[src/rtl/sram_access_ctrl.sv]
`default_nettype none
// ============================================================================
// Module   : sram_access_ctrl
// Brief    : Precharge / word-line / write / sense sequencer in front of the
//            3-to-8 word-line decoder of the 8-word SRAM macro.
// Revision : 1.0 - initial release
// ============================================================================
module sram_access_ctrl #(
  parameter int DATA_WIDTH       = 8,
  parameter int PRECHARGE_CYCLES = 1,
  parameter int WORDLINE_CYCLES  = 2
) (
  input  logic                  clk,
  input  logic                  reset,
  // request channel
  input  logic                  req_valid,
  output logic                  req_ready,
  input  logic                  req_write,
  input  logic [2:0]            req_addr,
  input  logic [DATA_WIDTH-1:0] req_wdata,
  // response channel
  output logic                  rsp_valid,
  input  logic                  rsp_ready,
  output logic                  rsp_write,
  output logic [DATA_WIDTH-1:0] rsp_rdata,
  // array side
  output logic [2:0]            address,
  output logic                  valid,
  output logic                  precharge,
  output logic                  write_enable,
  output logic [DATA_WIDTH-1:0] wdata_out,
  output logic                  sense_enable,
  input  logic [DATA_WIDTH-1:0] rdata_in
);

  localparam int c_MAX_CYCLES = (PRECHARGE_CYCLES > WORDLINE_CYCLES) ?
                                PRECHARGE_CYCLES : WORDLINE_CYCLES;
  localparam int c_CNT_W      = (c_MAX_CYCLES > 1) ? $clog2(c_MAX_CYCLES) : 1;

  localparam logic [c_CNT_W-1:0] c_PRE_LOAD = c_CNT_W'(PRECHARGE_CYCLES - 1);
  localparam logic [c_CNT_W-1:0] c_WL_LOAD  = c_CNT_W'(WORDLINE_CYCLES - 1);
  localparam logic [c_CNT_W-1:0] c_CNT_ONE  = c_CNT_W'(1);
  localparam logic [c_CNT_W-1:0] c_CNT_ZERO = '0;

  typedef enum logic [1:0] {
    ST_IDLE = 2'd0,
    ST_PRE  = 2'd1,
    ST_WL   = 2'd2,
    ST_RSP  = 2'd3
  } state_t;

  state_t                r_state;
  state_t                w_state_nxt;
  logic [c_CNT_W-1:0]    r_cnt;
  logic [c_CNT_W-1:0]    w_cnt_nxt;
  logic                  w_cnt_zero;
  logic                  w_accept;
  logic                  w_capture;

  logic                  r_write;
  logic [2:0]            r_addr;
  logic [DATA_WIDTH-1:0] r_wdata;
  logic [DATA_WIDTH-1:0] r_rdata;

  assign w_cnt_zero = (r_cnt == c_CNT_ZERO);

  // Next-state and counter control
  always_comb begin
    w_state_nxt = r_state;
    w_cnt_nxt   = r_cnt;
    w_accept    = 1'b0;
    w_capture   = 1'b0;
    case (r_state)
      ST_IDLE: begin
        if (req_valid) begin
          w_accept    = 1'b1;
          w_cnt_nxt   = c_PRE_LOAD;
          w_state_nxt = ST_PRE;
        end
      end
      ST_PRE: begin
        if (w_cnt_zero) begin
          w_cnt_nxt   = c_WL_LOAD;
          w_state_nxt = ST_WL;
        end else begin
          w_cnt_nxt   = r_cnt - c_CNT_ONE;
        end
      end
      ST_WL: begin
        if (w_cnt_zero) begin
          w_capture   = ~r_write;
          w_state_nxt = ST_RSP;
        end else begin
          w_cnt_nxt   = r_cnt - c_CNT_ONE;
        end
      end
      ST_RSP: begin
        if (rsp_ready) begin
          w_state_nxt = ST_IDLE;
        end
      end
      default: begin
        w_state_nxt = ST_IDLE;
      end
    endcase
  end

  always_ff @(posedge clk or posedge reset) begin
    if (reset) begin
      r_state <= ST_IDLE;
      r_cnt   <= c_CNT_ZERO;
    end else begin
      r_state <= w_state_nxt;
      r_cnt   <= w_cnt_nxt;
    end
  end

  // Request fields are held until the next acceptance so the decoder
  // address and write data never move under an enabled word line.
  always_ff @(posedge clk or posedge reset) begin
    if (reset) begin
      r_write <= 1'b0;
      r_addr  <= 3'd0;
      r_wdata <= '0;
      r_rdata <= '0;
    end else begin
      if (w_accept) begin
        r_write <= req_write;
        r_addr  <= req_addr;
        r_wdata <= req_wdata;
      end
      if (w_capture) begin
        r_rdata <= rdata_in;
      end
    end
  end

  // Array-side outputs decode only from flops
  assign req_ready    = (r_state == ST_IDLE);
  assign valid        = (r_state == ST_WL);
  assign precharge    = (r_state != ST_WL);
  assign address      = r_addr;
  assign wdata_out    = r_wdata;
  assign write_enable = (r_state == ST_WL) & r_write;
  assign sense_enable = (r_state == ST_WL) & ~r_write & w_cnt_zero;

  assign rsp_valid    = (r_state == ST_RSP);
  assign rsp_write    = (r_state == ST_RSP) & r_write;
  assign rsp_rdata    = r_rdata;

endmodule
`default_nettype wire

[config.mk]
export PLATFORM = ihp-sg13g2
export DESIGN_NAME = sram_access_ctrl
export DESIGN_NICKNAME = d
export VERILOG_FILES = /design/src/rtl/sram_access_ctrl.sv
export SDC_FILE = /design/constraint.sdc
export NUM_CORES = 1
export LEC_CHECK = 0
export ABC_AREA = 1
export BUFFER_PORTS_ARGS = -buffer_cell sg13g2_buf_4
export CORE_MARGIN = 35
export CORE_UTILIZATION = 40
export DETAILED_ROUTE_END_ITERATION = 10
export PLACE_DENSITY = 0.77
export SLEW_MARGIN = 20
export SYNTH_ARGS = -nofsm -noshare
export SYNTH_HDL_FRONTEND = slang
export SYNTH_SLANG_ARGS = --single-unit
export TNS_END_PERCENT = 50
[constraint.sdc]
create_clock -name clk -period 1.5 [get_ports clk]
set_input_delay 0.075 -clock clk [delete_from_list [all_inputs] [get_ports clk]]
set_output_delay 0.075 -clock clk [all_outputs]
set_load 0.005 [all_outputs]
==> results of run 1 <==
-- synth_stat cells --
cell | number | area share [%]
buf_16 | 1 | 2.5
nand2_1 | 17 | 6.7
buf_4 | 2 | 1.6
nor2_1 | 4 | 1.6
nor2b_1 | 1 | 0.50
nor3_1 | 2 | 0.99
nor2_2 | 1 | 0.59
mux2_1 | 11 | 11
o21ai_1 | 8 | 4.0
nand3_1 | 3 | 1.5
dfrbpq_1 | 23 | 62
nand2_2 | 2 | 1.2
inv_1 | 15 | 4.5
a21oi_1 | 2 | 0.99
inv_2 | 1 | 0.40
inv_4 | 1 | 0.59
-- worst max-delay path, stage by stage, from the launching register on --
cell and delay [ns]:
dfrbpq_1 0.26, inv_4 0.04, nand2_2 0.08, inv_2 0.05, nand3_1 0.21, buf_1 0.16
inv_1 0.04, buf_4 0.09
-- how the worst min path moves through the flow --
| stage | from | endpoint | slack (ns) | cells after the start |
|---|---|---|---|---|
| floorplan | rdata_in[0] | rsp_rdata[0] | 0.18 | 2 |
| global placement | rdata_in[0] | rsp_rdata[0] | 0.25 | 3 |
| detailed placement | rdata_in[6] | rsp_rdata[6] | 0.25 | 3 |
| CTS | rdata_in[6] | rsp_rdata[6] | 0.05 | 3 |
| global route | rdata_in[1] | rsp_rdata[1] | 0.04 | 3 |
| finish | rdata_in[6] | rsp_rdata[6] | 0.05 | 3 |
-- per-stage QoR --
step | std cells | util, %
after CTS | 152 | 59.3
after floorplan | 94 | -
after global placement | 146 | 58.2
final | 152 | 59.3
after detailed placement | 146 | 58.2
after global routing | 152 | 59.3
-- metal layers --
metal | share of wire (%) | vias up | GRT usage [%]
Metal3 | 44 | 4 | 5.57
Metal2 | 56 | 338 | 8.16
Metal1 | - | 429 | -
Metal4 | 0.20 | 0 | 0
Metal5 | 0 | - | 0
-- registers in the layout, summed over array words and instances, names as in the netlist --
name / flops
rsp_rdata: 8
wdata_out: 8
address: 3
r_state: 2
r_cnt: 1
r_write: 1
-- final cells by class --
type / instances / area (µm²) / share of cell area [%]
repair buffers: 55 / 755 / 29.5
inverters: 17 / 99.8 / 3.90
clock buffers: 5 / 45.4 / 1.77
clock inverters: 1 / 5.44 / 0.212
multi-input cells: 51 / 530 / 20.7
flip-flops and latches: 23 / 1130 / 44.0
-- logic make-up after synthesis --
family / Yosys count / synth area share, %
AOI/OAI and AO/OA: 10 / 4.96
buffers and inverters: 20 / 9.51
and+or+nand+nor: 30 / 13.1
muxes: 11 / 10.9
DFF: 23 / 61.5
-- power breakdown --
group | switching [mW] | internal [mW] | total (mW)
Sequential | 0.121 | 1.24 | 1.37
Clock | 0.124 | 0.0688 | 0.192
Combinational | 0.319 | 0.501 | 0.820
==> impl_metrics.toml, run 1 <==
[layout]
syn_to_final_growth_pct = 39.9
layout_commonest_cell = "buf_4"
fillCellCount = 230
final_net_count = 177
final_cell_mix = "49 x buf_4, 23 x dfrbpq_1, 17 x nand2_1, 16 x inv_1, 11 x mux2_1"
fin_area_um2 = 2560
antenna_cells = 0
drive_gt1_share_pct = 38.8

[clock_network]
root_buffer = "buf_2"
htreeDepth = 2
numClockSinks = 23
clock_latency_ns = 0.20
post-cts-setup-buffers = 0
tritoncts = "done"
cts_hold_buf = 0
cts_resized = 0
clockBufferDepth = 2
clk_pin_slew_worst_paths_ns = 0.07
numCtsBuffers = 5

[power]
finalPower_mw = 2.38
total_leakage_power_nw = 132
ir_drop_v = 0.00705
p_per_area_nw_per_um2 = 928

[route]
wl_mm = 4.54
metal2_length_mm = 2.53
ant_nets = 0
wl_per_cell_um = 29.9
first_iter_violations = 24
wl_metal3_mm = 2.00
drtPass1Iterations = 4
wl_metal4_um = 9
vias = 771
via_per_inst = 5.07
drc = 0

[critical_path]
cp.required_ns = 1.42
end_kind = "primary output"
r2r_end = "rsp_rdata[5]"
reg2regPathDepth = 6
cp-startpoint = "r_state[0]"
cp-start-kind = "register"
reg2reg_slack_ns = 0.44
cp-endpoint = "sense_enable"
crit_type = "reg -> out"
path_max_fanout = 7
crit_arrival_ns = 1.13
r2r-start = "r_state[0]"

[floorplan]
die-area_um2 = 18900
core_um2 = 4320
initial_core_util_pct = 42.4
taps = 0
ios = 50
die_x_um = 138
rows = 17
die_y_um = 138

[sta]
setup_violations = 0
hold_violations = 0
finalMaxSlewViolations = 0
rsz0062_at_grt = "no"
drv_fanout = 0
max_freq_ghz = 0.833
tns_ns = 0
hold_ws_ns = 0.0469
finalCritPeriodShare_pct = 80.0
worstMarginPinSlew_ns = 0.236
setup_ws_ns = 0.300
fin_crit_ns = 1.20
maxSlewHeadroom_pct = 90.6
worst_clock_skew_ns = 0.00673

[global_route]
grt_first_pass_wirelength_mm = 6.80
grtUsageTotal_pct = 3.37
grt_max_degree = 9
grt_pass1_vias = 853
grt_antenna_before_repair = 0
grt-ovfl-total = 0

[synth]
ys_types = 16
syn_area_per_cell_um2 = 19.5
syn_nets = 118
syn_area_um2 = 1830
yosysWarningCount = 1
syn_inst = 94
ys_seq_area_share_pct = 61.5
ys_seq_elements = 23

[placement]
dp_slack_ns = 0.474
postPlaceCellArea_um2 = 2510
io_buffers = 49
hpwl_mm = 4.00
gp_congestion = 0.544

[flow_run]
drv_cap = 0

[worst_hold_path]
min_path_type = "in -> reg"

[outcome]
status = "finished clean"
No activity file was read; power rests on OpenSTA's default activity.
==> run 2: changes to the inputs <==
==> constraint.sdc (replaced) <==
create_clock -name clk -period 1.25 [get_ports clk]
set_input_delay 0.0625 -clock clk [delete_from_list [all_inputs] [get_ports clk]]
set_output_delay 0.0625 -clock clk [all_outputs]
set_load 0.005 [all_outputs]
==> run 2 against run 1 <==
  * Wire length increased by 1.8%
  * Clock skew barely moved
  * Sequential share of layout area shrank 0.16 points
  * Final area up 0.35%
  * Setup slack lost 0.094 ns
  * Critical path type unchanged
  * Largest power group unchanged
==> impl_metrics.toml, run 2 (synthesis results as in run 1) <==
[layout]
drive_gt1_share_pct = 39.2
layout_commonest_cell = "buf_4"
syn_to_final_growth_pct = 40.4
stdcell_count = 153
final_cell_mix = "49 x buf_4, 23 x dfrbpq_1, 17 x nand2_1, 16 x inv_1, 11 x mux2_1"
antenna_cells = 0
final_net_count = 178
multiInputGateArea_um2 = 530
fin_util_pct = 59.5
fillCellCount = 231
seqCellArea_um2 = 1130
fin_area_um2 = 2570

[power]
switching_share_pct = 24.0
switching_power_uw = 688
p_int_mw = 2.18
power.share.clock_pct = 8.0
combPwrFrac_pct = 34.7
ir_drop_v = 0.0122
seqPwrFrac_pct = 57.3
total_leakage_power_nw = 129
p_per_area_nw_per_um2 = 1120

[critical_path]
cp.required_ns = 1.19
reg2regPathDepth = 4
end_kind = "primary output"
cp_num_cells = 7
cp-endpoint = "sense_enable"
r2r_end = "address[0]"
cp_top_family = "buffers and inverters"
crit_type = "reg -> out"
crit_slowest_cell = "dfrbpq_1"
crit_arrival_ns = 0.98
path_max_fanout = 6
cp-startpoint = "r_state[0]"
crit_buf_inv = 5
max_stage_delay_ns = 0.26
crit_chain = "inv_4 -> nand2_2 -> inv_2 -> nand3_1 -> buf_1 -> inv_1 -> buf_4"
cp-start-kind = "register"
reg2reg_slack_ns = 0.32
r2r-start = "r_state[0]"

[floorplan]
initial_core_util_pct = 42.4
core_um2 = 4320
ios = 50
rows = 17
die-area_um2 = 18900
die_x_um = 138
die_y_um = 138
taps = 0

[global_route]
grt-ovfl-total = 0
grt_max_degree = 9
grtUsageTotal_pct = 3.41
grt_first_pass_wirelength_mm = 6.87
grt_pass1_vias = 905
grt_antenna_before_repair = 0

[clock_network]
clk_pin_slew_worst_paths_ns = 0.07
cts_resized = 0
numClockSinks = 23
post-cts-setup-buffers = 0
tritoncts = "done"
clock_latency_ns = 0.19
htreeDepth = 2
cts_hold_buf = 0
root_buffer = "buf_2"
numCtsBuffers = 5
clockBufferDepth = 2

[route]
first_iter_violations = 21
vias = 798
wl_metal4_um = 35
wl_mm = 4.62
wl_metal3_mm = 2.08
via_per_inst = 5.22
ant_nets = 0
drtPass1Iterations = 3
wl_per_cell_um = 30.2
metal2_length_mm = 2.50
drc = 0

[sta]
rsz0062_at_grt = "no"
max_freq_ghz = 0.958
tns_ns = 0
setup_violations = 0
maxSlewHeadroom_pct = 92.4
finalMaxSlewViolations = 0
worstMarginPinSlew_ns = 0.191
worst_clock_skew_ns = 0.00658
hold_violations = 0
drv_fanout = 0
finalCritPeriodShare_pct = 83.5
fin_crit_ns = 1.04

[outcome]
status = "finished clean"

[placement]
place_inst = 147
postPlaceCellArea_um2 = 2520
gp_congestion = 0.547
io_buffers = 49
hpwl_mm = 4.11

[flow_run]
drv_cap = 0

[worst_hold_path]
min_path_type = "in -> reg"
==> run 2: final cells by class <==
| class | count | area share [%] |
|---|---|---|
| inverters | 17 | 3.88 |
| multi-input cells | 51 | 20.6 |
| repair buffers | 56 | 29.7 |
| clock inverters | 1 | 0.212 |
| clock buffers | 5 | 1.76 |
| flip-flops and latches | 23 | 43.8 |
==> run 2: worst reg2reg max path: cells and delay by family, from the launching register on <==
kind | cells | stage delay [ns]
buf+inv | 1 | 0.17
flops | 1 | 0.26
mux | 1 | 0.16
simple gates | 2 | 0.21
==> run 2: per-layer routing <==
| metal | GRT usage [%] | share of wire [%] |
|---|---|---|
| Metal3 | 5.76 | 45 |
| Metal5 | 0 | 0 |
| Metal4 | 0 | 0.76 |
| Metal2 | 8.11 | 54 |
==> run 2: stage by stage <==
stage                     worst slack [ns]  power (mW)  hold WS [ns]
after CTS                            0.181        2.91        0.0308
after floorplan                      0.455        2.05         0.172
after detailed placement             0.344        2.69         0.240
after global placement               0.366        2.64         0.236
after global routing                0.0894        3.04        0.0174
final                                0.206        2.87        0.0340
==> run 2: worst min path at each step <==
stage,from,end,slack [ns],cells past startpoint
after floorplan,rdata_in[0],rsp_rdata[0],0.17,2
after global placement,rdata_in[5],rsp_rdata[5],0.24,3
after detailed placement,rdata_in[0],rsp_rdata[0],0.24,3
after CTS,rdata_in[0],rsp_rdata[0],0.03,3
after global routing,rdata_in[3],rsp_rdata[3],0.02,3
final,rdata_in[0],rsp_rdata[0],0.03,3
==> run 2: power groups by stage <==
stage	clock (mW)	combinational, mW	sequential [mW]
2_1_floorplan	0	0.414	1.63
3_3_place_gp	0	0.984	1.66
3_5_place_dp	0	1.02	1.67
4_1_cts	0.232	1.03	1.65
5_1_grt	0.257	1.11	1.67
6_report	0.229	0.995	1.65
==> run 3: changes to the inputs <==
==> constraint.sdc (replaced) <==
create_clock -name clk -period 1 [get_ports clk]
set_input_delay 0.05 -clock clk [delete_from_list [all_inputs] [get_ports clk]]
set_output_delay 0.05 -clock clk [all_outputs]
set_load 0.005 [all_outputs]
==> run 3 against run 2 <==
  * First-iteration DRC count is 4.8% higher
  * Power is 27% higher
  * Wire length is 2.1% higher
  * Clock power is 22% higher
  * Largest power group unchanged
==> impl_metrics.toml, run 3 (synthesis results as in run 1) <==
[outcome]
status = "finished clean"

[power]
p_int_mw = 2.78
switching_share_pct = 23.8
switching_power_uw = 869
total_leakage_power_nw = 128
ir_drop_v = 0.0128
p_per_area_nw_per_um2 = 1380
finalPower_mw = 3.65
combPwrFrac_pct = 36.5
seqPwrFrac_pct = 55.8
power.share.clock_pct = 7.7

[global_route]
grt_first_pass_wirelength_mm = 6.60
grt_pass1_vias = 839
grt_antenna_before_repair = 0
grt-ovfl-total = 0
grtUsageTotal_pct = 3.26
grt_max_degree = 9

[floorplan]
die-area_um2 = 18900
initial_core_util_pct = 42.4
rows = 17
die_y_um = 138
taps = 0
core_um2 = 4320
ios = 50
die_x_um = 138

[worst_hold_path]
holdPathStages = 3
min_path_type = "in -> reg"
hp-start = "rdata_in[5]"
hold_end = "rsp_rdata[5]"

[sta]
setup_violations = 0
worstMarginPinSlew_ns = 0.217
worst_clock_skew_ns = 0.00367
hold_ws_ns = 0.0241
hold_violations = 0
finalCritPeriodShare_pct = 92.6
fin_crit_ns = 0.926
finalMaxSlewViolations = 0
max_freq_ghz = 1.08
maxSlewHeadroom_pct = 91.4
tns_ns = 0
drv_fanout = 0

[flow_run]
drv_cap = 0

[placement]
io_buffers = 49
gp_congestion = 0.539
hpwl_mm = 3.99
place_inst = 146

[layout]
syn_to_final_growth_pct = 44.6
fillCellCount = 216
final_net_count = 184
final_cell_mix = "48 x buf_4, 21 x dfrbpq_1, 17 x nand2_1, 15 x inv_1, 11 x mux2_1"
drive_gt1_share_pct = 40.9
layout_commonest_cell = "buf_4"
antenna_cells = 0
stdcell_count = 159
fin_util_pct = 61.3

[route]
drtPass1Iterations = 2
wl_metal3_mm = 2.01
ant_nets = 0
metal2_length_mm = 2.70
via_per_inst = 5.01
wl_per_cell_um = 29.7
vias = 797
wl_mm = 4.72
first_iter_violations = 22
maxUsedRoutingLayer = "Metal4"
drc = 0
wl_metal4_um = 7

[clock_network]
clockBufferDepth = 2
clock_latency_ns = 0.19
tritoncts = "done"
numCtsBuffers = 5
clk_pin_slew_worst_paths_ns = 0.06
root_buffer = "buf_2"
numClockSinks = 23
htreeDepth = 2

[critical_path]
max_stage_delay_ns = 0.22
cp_top_family = "buffers and inverters"
crit_chain = "buf_1 -> nor2_2 -> nand2_2 -> buf_8 -> mux2_1"
cp-start-kind = "register"
crit_type = "reg -> reg"
path_max_fanout = 8
end_kind = "register"
cp.required_ns = 1.08
crit_arrival_ns = 1.00
crit_slowest_cell = "dfrbpq_2"
reg2regPathDepth = 5
reg2reg_slack_ns = 0.07
crit_buf_inv = 2
r2r-start = "r_state[0]"
r2r_end = "address[2]"
==> run 3: cell count changes in the layout (fill, tap and decap cells not counted) <==
cell	change
buf_2	+1
inv_1	-1
dfrbpq_1	-2
inv_2	+1
buf_8	+2
buf_1	+4
buf_4	-1
dfrbpq_2	+2
==> run 3: how the worst max path moves through the flow <==
stage / from / to / cells past startpoint
after floorplan: r_state[0] / rsp_rdata[0] / 7
after global placement: r_state[0] / rsp_rdata[6] / 6
after detailed placement: r_state[0] / rsp_rdata[4] / 6
after CTS: r_state[0] / rsp_rdata[4] / 7
after global routing: r_state[0] / rsp_rdata[0] / 7
final: r_state[0] / address[2] / 5
==> run 3: metrics by stage <==
step           worst slack (ns)  cell area (µm²)
2_1_floorplan             0.205             1830
3_3_place_gp              0.113             2520
3_5_place_dp             0.0302             2520
4_1_cts                 0.00810             2590
5_1_grt                -0.00275             2650
6_report                 0.0736             2650
==> run 3: timing repair <==
action                     in CTS  in global routing
setup buffers                   2                  5
hold endpoints to repair        0                  0
pin swaps                       0                  1
cloned                          0                  0
gates resized for setup         3                  4
hold buffers                    0                  0
setup endpoints to repair       1                  9
==> run 3: routing by layer <==
metal | vias to the layer above | global-route usage, %
Metal5 | - | 0
Metal4 | 0 | 0
Metal3 | 2 | 5.45
Metal2 | 353 | 7.81
Metal1 | 442 | -
==> run 3: worst min-delay path, stage by stage <==
cell and delay [ns]:
buf_4 0.06, inv_1 0.03, o21ai_1 0.05
==> run 3: final cells by class <==
cell class / instances / area [µm²] / share of cell area, %
Inverter: 17 / 102 / 3.84
Multi-Input combinational cell: 51 / 530 / 20.0
Clock buffer: 5 / 45.4 / 1.71
Clock inverter: 1 / 5.44 / 0.206
Sequential cell: 23 / 1130 / 42.7
Timing Repair Buffer: 62 / 835 / 31.5
==> run 3: power groups by stage <==
stage	Sequential, mW	Clock (mW)	Combinational (mW)
after CTS	2.07	0.293	1.29
after global placement	2.07	0	1.25
after global routing	2.07	0.329	1.48
after floorplan	2.04	0	0.518
after detailed placement	2.08	0	1.28
final	2.04	0.280	1.33
